===== src/rtl/alu_pkg.sv =====
// Shared ALU control definitions: multiplexer select codes, select type, sequencer states.
// Latency: n/a (types and constants only).
// Backpressure: n/a.
package alu_pkg;

    // 3-bit select driven to the ALU result multiplexer
    typedef logic [2:0] sel_t;

    localparam sel_t OP_A    = 3'd0;
    localparam sel_t OP_B    = 3'd1;
    localparam sel_t OP_C    = 3'd2;
    localparam sel_t OP_D    = 3'd3;
    localparam sel_t OP_E    = 3'd4;
    localparam sel_t OP_LAST = OP_E;

    typedef enum logic [1:0] {
        IDLE = 2'd0,
        EXEC = 2'd1,
        RESP = 2'd2
    } state_e;

endpackage


===== src/rtl/alu_op_sequencer.sv =====
// Sequences one ALU command: drives operands/select, samples mux output after SETTLE cycles, returns result+flags.
// Latency: legal op responds SETTLE cycles after accept; illegal op responds right after accept.
// Backpressure: single command in flight; cmd_ready_o low until the response handshake completes.
module alu_op_sequencer
    import alu_pkg::*;
#(
    parameter int WIDTH  = 8,
    parameter int SETTLE = 1
) (
    input  logic             clk_i,
    input  logic             rst_ni,
    input  logic             cmd_valid_i,
    output logic             cmd_ready_o,
    input  logic [2:0]       cmd_op_i,
    input  logic             cmd_acc_i,
    input  logic [WIDTH-1:0] cmd_a_i,
    input  logic [WIDTH-1:0] cmd_b_i,
    output logic [WIDTH-1:0] opa_o,
    output logic [WIDTH-1:0] opb_o,
    output logic [2:0]       ctrl_o,
    input  logic [WIDTH-1:0] result_i,
    output logic             rsp_valid_o,
    input  logic             rsp_ready_i,
    output logic [WIDTH-1:0] rsp_data_o,
    output logic             rsp_zero_o,
    output logic             rsp_neg_o,
    output logic             rsp_err_o,
    output logic [WIDTH-1:0] acc_o
);

    // Counter reload so the mux output is sampled exactly SETTLE edges after accept
    localparam logic [3:0] SETTLE_M1 = 4'(SETTLE - 1);

    state_e           state_q, state_d;
    logic [3:0]       cnt_q, cnt_d;
    logic [WIDTH-1:0] opa_q, opa_d;
    logic [WIDTH-1:0] opb_q, opb_d;
    sel_t             ctrl_q, ctrl_d;
    logic [WIDTH-1:0] acc_q, acc_d;
    logic [WIDTH-1:0] data_q, data_d;
    logic             zero_q, zero_d;
    logic             neg_q, neg_d;
    logic             err_q, err_d;

    // State and datapath registers; reset discards any command or pending response
    always_ff @(posedge clk_i or negedge rst_ni) begin
        if (!rst_ni) begin
            state_q <= IDLE;
            cnt_q   <= '0;
            opa_q   <= '0;
            opb_q   <= '0;
            ctrl_q  <= '0;
            acc_q   <= '0;
            data_q  <= '0;
            zero_q  <= 1'b0;
            neg_q   <= 1'b0;
            err_q   <= 1'b0;
        end else begin
            state_q <= state_d;
            cnt_q   <= cnt_d;
            opa_q   <= opa_d;
            opb_q   <= opb_d;
            ctrl_q  <= ctrl_d;
            acc_q   <= acc_d;
            data_q  <= data_d;
            zero_q  <= zero_d;
            neg_q   <= neg_d;
            err_q   <= err_d;
        end
    end

    // Next-state logic; operands and select only change on a legal accept so the mux never glitches
    always_comb begin
        state_d = state_q;
        cnt_d   = cnt_q;
        opa_d   = opa_q;
        opb_d   = opb_q;
        ctrl_d  = ctrl_q;
        acc_d   = acc_q;
        data_d  = data_q;
        zero_d  = zero_q;
        neg_d   = neg_q;
        err_d   = err_q;
        case (state_q)
            IDLE: begin
                if (cmd_valid_i) begin
                    if (cmd_op_i <= OP_LAST) begin
                        opa_d   = cmd_acc_i ? acc_q : cmd_a_i;
                        opb_d   = cmd_b_i;
                        ctrl_d  = cmd_op_i;
                        cnt_d   = SETTLE_M1;
                        state_d = EXEC;
                    end else begin
                        // Illegal op: respond with error, leave operands/select/accumulator alone
                        data_d  = '0;
                        zero_d  = 1'b1;
                        neg_d   = 1'b0;
                        err_d   = 1'b1;
                        state_d = RESP;
                    end
                end
            end
            EXEC: begin
                if (cnt_q != 4'd0) begin
                    cnt_d = cnt_q - 4'd1;
                end else begin
                    data_d  = result_i;
                    acc_d   = result_i;
                    zero_d  = (result_i == '0);
                    neg_d   = result_i[WIDTH-1];
                    err_d   = 1'b0;
                    state_d = RESP;
                end
            end
            RESP: begin
                if (rsp_ready_i) begin
                    state_d = IDLE;
                end
            end
            default: begin
                state_d = IDLE;
            end
        endcase
    end

    assign cmd_ready_o = (state_q == IDLE) && rst_ni;
    assign rsp_valid_o = (state_q == RESP);
    assign opa_o       = opa_q;
    assign opb_o       = opb_q;
    assign ctrl_o      = ctrl_q;
    assign acc_o       = acc_q;
    assign rsp_data_o  = data_q;
    assign rsp_zero_o  = zero_q;
    assign rsp_neg_o   = neg_q;
    assign rsp_err_o   = err_q;

endmodule

===== config.mk =====
export PLATFORM = ihp-sg13g2
export DESIGN_NAME = alu_op_sequencer
export DESIGN_NICKNAME = d
export VERILOG_FILES = /design/src/rtl/alu_pkg.sv /design/src/rtl/alu_op_sequencer.sv
export SDC_FILE = /design/constraint.sdc
export NUM_CORES = 1
export LEC_CHECK = 0
export ABC_CLOCK_PERIOD_IN_PS = 2190
export BUFFER_PORTS_ARGS = -buffer_cell sg13g2_buf_2
export CORE_MARGIN = 20
export CORE_UTILIZATION = 35
export CTS_CLUSTER_SIZE = 4
export DETAILED_ROUTE_END_ITERATION = 7
export GPL_TIMING_DRIVEN = 0
export PLACE_DENSITY = 0.61
export SKIP_LAST_GASP = 1
export SYNTH_ARGS = -nofsm -noshare
export SYNTH_HDL_FRONTEND = slang
export SYNTH_SLANG_ARGS = --single-unit

===== constraint.sdc =====
create_clock -name clk_i -period 2.19 [get_ports clk_i]
set_input_delay 0.3285 -clock clk_i [delete_from_list [all_inputs] [get_ports clk_i]]
set_output_delay 0.3285 -clock clk_i [all_outputs]
set_load 0.02 [all_outputs]

==> impl_metrics.toml, run 1 <==
[floorplan]
die_height_um = 137
rows = 25
core_um2 = 9160
start_util_pct = 36.3
tap_cells = 0
dieArea_um2 = 18900
die_w_um = 137
ios = 72

[placement]
portBuffers = 71
gp_congestion = 0.522
dpl_worst_slack_ns = 0.803
dp_hpwl_um = 5780

[worst_setup_path]
start_kind = "flop"
slowest_stage = "dfrbpq_1"
cp_max_fo = 8
reg2reg_depth = 7
crit_top_cell = "buf_1"
worstPathCellList = "nand2b_2, nor3_2, buf_1, or2_1, buf_8, buf_1, a21oi_1"
crit_required_ns = 2.29
cp-end-kind = "flop"
crit_type = "flop to flop"
reg2reg_to = "rsp_zero_o"
worst_path_dominant_cell_family = "simple AND/OR/NAND/NOR gates"
cp.arrival_ns = 1.50
crit_buf_inv = 3
slowest_delay_ns = 0.21
r2r_start = "state_q[1]"
startpoint = "state_q[1]"
critical_path_depth = 7
reg2reg_slack_ns = 0.79
endpoint = "rsp_zero_o"

[clock_network]
ctsHoldBuffers = 0
cts_tree = "built"
clockBufferDepth = 2
cts_setup_buffers = 0
clk_latency_ns = 0.23
cts_sinks = 43
cts_resized = 0
root_buffer = "buf_4"
cts_htree_levels = 3
path_clk_slew_ns = 0.04
numCtsBuffers = 9

[worst_hold_path]
hold_path.class = "flop to flop"

[job]
drv_cap = 0

[layout]
antenna_cells = 0
layout-drive-gt1-share_pct = 31.4
nets = 300
areaGrowthSynthToFinish_pct = 27.2
final_util_pct = 46.1

[timing]
rsz0062_at_grt = "no"
hold_violations = 0
fin_worst_hold_slack_ns = 0.284
drv_slew = 0
fin_tns_setup_ns = 0
fin_crit_ns = 1.40
finClkSkew_ns = 0.00407
relSlewSlack_pct = 89.5
setup_viol = 0
max_freq_ghz = 0.713
setup_slack_ns = 0.788
drv_fanout = 0
worst_pin_slew_ns = 0.263
period_share_pct = 64.0

[logic_synthesis]
ys_warn_count = 1
synth_ff_type = "dfrbpq_1"
synth_nets = 204
netlist_instances = 172
synthTopCellsByArea = "dfrbpq_1 (63%), o21ai_1 (7.6%), mux2_1 (6.0%), nand2_1 (3.5%), inv_1 (2.8%)"
ys_seq_area_share_pct = 63.4
avgSynthCellArea_um2 = 19.3
syn_area_um2 = 3320
synth_top_area_cell = "dfrbpq_1"
synth_top_area_share_pct = 63.4
synthTopCellsByCount = "dfrbpq_1 (43), o21ai_1 (28), inv_1 (17), nand2_1 (16), mux2_1 (11)"
yosys.cell_types.count = 21
synth_seq_cells = 43
yosys.cell_count.top_type = "dfrbpq_1"

[power_and_ir_drop]
leakage_nw = 323
pwr_density_cell_nw_per_um2 = 647
vdd_drop_max_mv = 3.75

[detailed_routing]
num_vias = 1459
dr.first_iter.drc_count = 35
drc = 0
postRouteAntennaNets = 0
vias_per_cell = 5.38
wl_per_cell_um = 26.2
routed_wl_um = 7100
dr.pass1.iters = 4

[global_routing]
grt_pass1_wl_um = 10900
overflow = 0
grt_use_total_pct = 5.33
grt_max_degree = 9
grt_pass1_vias = 1600
antenna_found_initial = 0

[status]
status = "finished, final reports clean"
## cells by family after synthesis
kind of cell	synth area share (%)
simple gates	14.6
buf+inv	5.57
compound gates	10.4
flops	63.4
mux	6.01
## report_power, final
part | switching [mW] | total (mW) | internal [mW]
Clock | 0.173 | 0.331 | 0.158
Sequential | 0.109 | 1.60 | 1.49
Combinational | 0.447 | 0.802 | 0.355
Total | 0.729 | 2.73 | 2.00
## cell usage in the layout, fill, tap and decap left out
cell / count
dfrbpq_1: 43
or2_1: 3
nor3_2: 1
nand2_1: 16
nand2b_1: 3
nor2b_1: 10
buf_4: 9
nor4_1: 3
mux2_1: 11
buf_1: 19
nand3_1: 9
nand3b_1: 1
nor3_1: 1
and3_1: 1
inv_1: 22
buf_2: 72
a21oi_1: 10
and2_1: 1
o21ai_1: 28
nor2_1: 5
nand2b_2: 1
buf_8: 2
## stage by stage
stage                     cell area [µm²]  instances  total power, mW
after floorplan                      3320        172             2.06
final                                4230        271             2.73
after CTS                            4230        271             2.77
after detailed placement             4070        257             2.44
after global routing                 4230        271             2.87
after global placement               3970        243             2.41
## worst min-delay path by stage
stage	start	end	slack, ns	depth (start not counted)
after CTS	result_i[1]	acc_o[1]	0.28	3
after global placement	opa_o[7]	opa_o[7]	0.27	2
final	opa_o[0]	opa_o[0]	0.28	2
after floorplan	cnt_q[3]	cnt_q[3]	0.27	1
after detailed placement	opa_o[7]	opa_o[7]	0.28	2
after global routing	cmd_b_i[3]	opb_o[3]	0.27	2
## metal layers
layer | track usage [%] | up-vias | wire [µm]
Metal1 | - | 799 | -
Metal2 | 13.7 | 656 | 4030
Metal3 | 8.28 | 4 | 3070
Metal4 | 0 | 0 | 6
Metal5 | 0 | - | 0
## tightest hold or removal path, cell delays in order, from the launching register on
cell      delay [ns]
dfrbpq_1        0.18
nand2_1         0.04
o21ai_1         0.04
## cell type report
cell class	instances	area [µm²]
Fill cell	585	4940
Buffer	8	92.5
Clock buffer	9	131
Multi-Input combinational cell	104	1030
Timing Repair Buffer	85	746
Inverter	17	92.5
Clock inverter	5	27.2
Sequential cell	43	2110
## flip-flops by register name, summed over array words and instances (netlist names)
signal      cells
acc_o           8
cnt_q           4
ctrl_o          3
opa_o           8
opb_o           8
rsp_data_o      8
rsp_err_o       1
rsp_zero_o      1
state_q         2
No activity file was read; power rests on OpenSTA's default activity.
==> run 2, diff against run 1 <==
ABC_AREA = 1   (was default)
ABC_CLOCK_PERIOD_IN_PS = 1300   (was 2190)
PLACE_DENSITY = 0.6   (was 0.61)
clock period = 1.3 ns   (was 2.19 ns; I/O delays follow)
==> run 2 against run 1 <==
Count of clock-buffer cells in the layout did not move. Sequential share of layout area fell by 2.6 points. Highest routed layer unchanged. Non-clock buffer count rose by 1. Critical path depth rose by 1. Global-route usage barely moved. Area after synthesis rose by 6.9%. Maximum frequency rose by 18%. Clock power rose by 72%. Utilization rose by 0.94 points. Total power rose by 80%.
==> impl_metrics.toml, run 2 <==
[status]
status = "finished, final reports clean"

[clock_network]
cts_htree_levels = 3
root_buffer = "buf_4"
cts_setup_buffers = 0
path_clk_slew_ns = 0.05
cts_resized = 0
cts_tree = "built"
ctsHoldBuffers = 0
cts_sinks = 43
clk_latency_ns = 0.23
clockBufferDepth = 2
numCtsBuffers = 9

[layout]
final_cell_mix = "buf_2 (76), nand2_1 (51), dfrbpq_1 (43)"
areaGrowthSynthToFinish_pct = 25.7
final_common_cell = "buf_2"
nets = 344
antenna_cells = 0
layout-drive-gt1-share_pct = 36.2

[timing]
worst_pin_slew_ns = 0.258
hold_violations = 0
fin_tns_setup_ns = 0
fin_worst_hold_slack_ns = 0.139
relSlewSlack_pct = 89.7
drv_slew = 0
rsz0062_at_grt = "no"
setup_viol = 0
max_freq_ghz = 0.844
finClkSkew_ns = 0.00362
drv_fanout = 0
period_share_pct = 91.2
fin_crit_ns = 1.19

[detailed_routing]
num_vias = 1647
drc = 0
wl_per_cell_um = 24.1
vias_per_cell = 5.23
postRouteAntennaNets = 0
dr.pass1.iters = 4
dr.first_iter.drc_count = 63
routed_wl_um = 7600

[global_routing]
grt_pass1_wl_um = 11400
grt_max_degree = 9
grt_use_total_pct = 5.38
grt_pass1_vias = 1796
overflow = 0
antenna_found_initial = 0

[worst_setup_path]
crit_required_ns = 1.42
cp_max_fo = 8
crit_type = "flop to flop"
cp.arrival_ns = 1.30
cp-end-kind = "flop"
start_kind = "flop"

[logic_synthesis]
syn_area_um2 = 3550
synth_seq_cells = 43
synth_ff_type = "dfrbpq_1"
synthTopCellsByArea = "dfrbpq_1 (59%), nand2_1 (10%), o21ai_1 (7.2%), nand2_2 (7.1%), nand3_1 (3.6%)"
synthTopCellsByCount = "nand2_1 (51), dfrbpq_1 (43), o21ai_1 (28), nand2_2 (23), inv_1 (22)"
yosys.cell_count.top_type = "nand2_1"
netlist_instances = 215
ys_seq_area_share_pct = 59.3
synth_top_area_cell = "dfrbpq_1"
yosys.cell_types.count = 16
synth_top_area_share_pct = 59.3
synth_nets = 247
avgSynthCellArea_um2 = 16.5
ys_warn_count = 1

[floorplan]
start_util_pct = 37.5
core_um2 = 9480
die_height_um = 141
rows = 25
ios = 72
die_w_um = 141
tap_cells = 0
dieArea_um2 = 19800

[power_and_ir_drop]
pwr-share-comb_pct = 33.0
pwr_density_cell_nw_per_um2 = 1110
p_sw_mw = 1.47
power_frac_seq_pct = 55.5
leakage_nw = 330
power_switching_share_pct = 29.7
intPower_mw = 3.46
vdd_drop_max_mv = 9.85
pwr-share-clk_pct = 11.5

[placement]
dp_hpwl_um = 6200
gp_congestion = 0.518
portBuffers = 71

[job]
drv_cap = 0

[worst_hold_path]
hold_path.class = "primary input to flop"
run 2: cell types whose count changed in the layout (fill, tap and decap cells not counted), moves of 7 or more:
cell      delta
nand2_1     +35
nand2_2     +23
mux2_1      -11
nand2b_1     +9
nor2b_1      -9
a21oi_1      -7
run 2: power groups by stage:
stage / clock (mW) / sequential (mW) / combinational (mW)
after CTS: 0.590 / 2.75 / 1.67
after floorplan: 0 / 3.01 / 0.730
after global routing: 0.639 / 2.79 / 1.80
final: 0.568 / 2.73 / 1.63
after detailed placement: 0 / 2.77 / 1.67
after global placement: 0 / 2.76 / 1.62
run 2: cell type report:
type,count,area (µm²)
Multi-Input combinational cell,141,1230
Sequential cell,43,2110
Clock inverter,5,27.2
Buffer,8,83.5
Inverter,23,127
Clock buffer,9,131
Timing Repair Buffer,86,753
Fill cell,604,5020
run 2: worst paths after layout:
kind                            start             to  slack, ns  depth (start not counted)
max                          cnt_q[0]  rsp_data_o[6]       0.11                          8
min                        cmd_b_i[2]       opb_o[2]       0.14                          3
max reg2reg                  cnt_q[0]  rsp_data_o[6]       0.11                          8
min reg2reg                  cnt_q[3]       cnt_q[3]       0.27                          2
max in group asynchronous      rst_ni      ctrl_o[1]       0.43                          4
min in group asynchronous      rst_ni     state_q[0]       0.30                          2
run 2: routing by layer:
layer	routed length, µm	up-vias	share of wire, %	track usage, %
Metal1	-	905	-	-
Metal2	3980	740	52	13.1
Metal3	3610	2	48	8.92
Metal4	7	0	0.092	0
Metal5	0	-	0	0
run 2: cells by family after synthesis:
logic type	synth area share (%)
simple gates	26.0
compound gates	8.74
flops	59.3
buf+inv	5.93
run 2: metrics by stage:
step / worst slack [ns] / instances / util (%) / cell area (µm²) / power, mW
after floorplan: 0.442 / 215 / - / 3550 / 3.74
after global placement: 0.0850 / 286 / 44.2 / 4190 / 4.38
after detailed placement: 0.117 / 301 / 45.4 / 4300 / 4.43
after CTS: 0.109 / 315 / 47.1 / 4460 / 5.01
after global routing: 0.0294 / 315 / 47.1 / 4460 / 5.22
final: 0.115 / 315 / 47.1 / 4460 / 4.93
run 2: critical path, cell delays in order, from the launching register on:
cell	delay, ns
dfrbpq_1	0.21
nor2_2	0.09
nand3_1	0.17
a21oi_2	0.13
nand2_2	0.08
buf_8	0.09
buf_1	0.19
nand2_2	0.06
nand2_2	0.04
==> run 3, diff against run 2 <==
CORE_UTILIZATION = 38   (was 35)
PLACE_DENSITY = 0.64   (was 0.6)
==> run 3 against run 2 <==
Sequential share of layout area down 0.077 points. Sequential power hardly changed. Setup slack better by 0.018 ns. Combinational power about the same. Global-route usage rose by 0.46 points. Largest cell class unchanged. Cell area rose by 0.16%. Sequential cell count is the same. Clock power grew 3%. Clock skew up 0.0025 ns. Via count up 1.3%. Critical path depth unchanged.
==> impl_metrics.toml, run 3 (same netlist as run 2, synthesis figures left out) <==
[status]
status = "finished, final reports clean"

[power_and_ir_drop]
pwr-share-clk_pct = 11.8
p_sw_mw = 1.49
intPower_mw = 3.46
pwr-share-comb_pct = 32.9
pwr_density_cell_nw_per_um2 = 1110
power_switching_share_pct = 30.0
leakage_nw = 289
power_frac_seq_pct = 55.3
vdd_drop_max_mv = 24.1

[clock_network]
cts_tree = "built"
cts_resized = 0
cts_sinks = 43
cts_setup_buffers = 0
root_buffer = "buf_4"
ctsHoldBuffers = 0
clockBufferDepth = 2
clk_latency_ns = 0.23
path_clk_slew_ns = 0.05
cts_htree_levels = 3
numCtsBuffers = 9

[timing]
hold_violations = 0
finClkSkew_ns = 0.00613
worst_pin_slew_ns = 0.253
drv_fanout = 0
drv_slew = 0
relSlewSlack_pct = 89.9
setup_viol = 0
fin_tns_setup_ns = 0
max_freq_ghz = 0.857
period_share_pct = 89.8
rsz0062_at_grt = "no"
fin_crit_ns = 1.17

[worst_setup_path]
crit_type = "flop to flop"
cp-end-kind = "flop"
cp_max_fo = 8
slowest_stage = "dfrbpq_1"
start_kind = "flop"
reg2reg_to = "rsp_zero_o"
crit_top_cell = "nand2_2"
slowest_delay_ns = 0.21
reg2reg_depth = 8
cp.arrival_ns = 1.28
crit_required_ns = 1.42
r2r_start = "cnt_q[0]"
reg2reg_slack_ns = 0.13
worstPathCellList = "nor2_2, nand3_1, a21oi_2, nand2_2, buf_8, buf_1, nand2_2, nand2_2"

[global_routing]
grt_pass1_wl_um = 11300
grt_use_total_pct = 5.84
antenna_found_initial = 0
overflow = 0
grt_pass1_vias = 1760
grt_max_degree = 9

[floorplan]
tap_cells = 0
ios = 72
core_um2 = 8750
die_height_um = 137
die_w_um = 137
rows = 24
start_util_pct = 40.6
dieArea_um2 = 18700

[layout]
register_area_um2 = 2110
areaGrowthSynthToFinish_pct = 25.9
nets = 345
instances_no_fill = 316
final_common_cell = "buf_2"
final_cell_mix = "buf_2 (76), nand2_1 (51), dfrbpq_1 (43)"
fill_cells = 533
antenna_cells = 0
layout-drive-gt1-share_pct = 36.1
multi_input_area_um2 = 1230

[worst_hold_path]
holdPathStages = 3
hold_path.class = "primary input to flop"
hold_path_startpoint = "cmd_b_i[0]"
hold_end = "opb_o[0]"

[detailed_routing]
vias_per_cell = 5.28
wl_per_cell_um = 24.3
postRouteAntennaNets = 0
drc = 0
dr.first_iter.drc_count = 69
num_vias = 1669
routed_wl_um = 7690
dr.pass1.iters = 4

[placement]
placedCellCount = 302
gp_congestion = 0.514
dp_hpwl_um = 6140
portBuffers = 71

[job]
drv_cap = 0
## run 3: cell types whose count changed in the layout (fill, tap and decap cells not counted)
| cell | before | now |
|---|---|---|
| buf_1 | 17 | 18 |
## run 3: power by group through the flow
stage | Clock, mW | Combinational [mW] | Sequential [mW]
final | 0.583 | 1.63 | 2.74
after global routing | 0.649 | 1.80 | 2.78
after CTS | 0.600 | 1.67 | 2.74
after detailed placement | 0 | 1.67 | 2.76
after global placement | 0 | 1.61 | 2.75
after floorplan | 0 | 0.730 | 3.01
## run 3: cell type report
cell class / instances / share of cell area, %
Sequential cell: 43 / 47.1
Clock inverter: 5 / 0.609
Clock buffer: 9 / 2.92
Buffer: 8 / 1.87
Multi-Input combinational cell: 141 / 27.6
Timing Repair Buffer: 87 / 17.0
Inverter: 23 / 2.84
## run 3: worst max path at each step
stage	start	endpoint	slack [ns]	depth (start not counted)
floorplan	cnt_q[0]	rsp_data_o[7]	0.44	7
global placement	rst_ni	cmd_ready_o	0.08	3
detailed placement	cmd_op_i[0]	rsp_data_o[4]	0.13	10
CTS	cnt_q[0]	rsp_data_o[4]	0.12	8
global route	cnt_q[0]	rsp_data_o[2]	0.004	8
finish	cnt_q[0]	rsp_zero_o	0.13	8
## run 3: through the flow
stage | utilization, % | area, µm² | hold slack [ns] | worst slack, ns | power [mW]
final | 51.1 | 4470 | 0.135 | 0.133 | 4.95
after global routing | 51.1 | 4470 | 0.118 | 0.00434 | 5.24
after CTS | 51.1 | 4470 | 0.127 | 0.115 | 5.02
after detailed placement | 49.3 | 4310 | 0.262 | 0.128 | 4.43
after global placement | 47.9 | 4190 | 0.259 | 0.0794 | 4.37
after floorplan | - | 3550 | 0.249 | 0.442 | 3.74
## run 3: critical path, delay by kind of cell, from the launching register on
| kind | cells | cell delay, ns |
|---|---|---|
| buffers and inverters | 2 | 0.27 |
| AOI/OAI and AO/OA | 1 | 0.13 |
| and+or+nand+nor | 5 | 0.44 |
| DFF | 1 | 0.21 |
## run 3: metal layers
| metal | vias up | GRT usage, % | routed length [µm] |
|---|---|---|---|
| Metal5 | - | 0 | 0 |
| Metal3 | 12 | 9.05 | 3430 |
| Metal4 | 0 | 0 | 110 |
| Metal2 | 747 | 15.0 | 4150 |
| Metal1 | 910 | - | - |
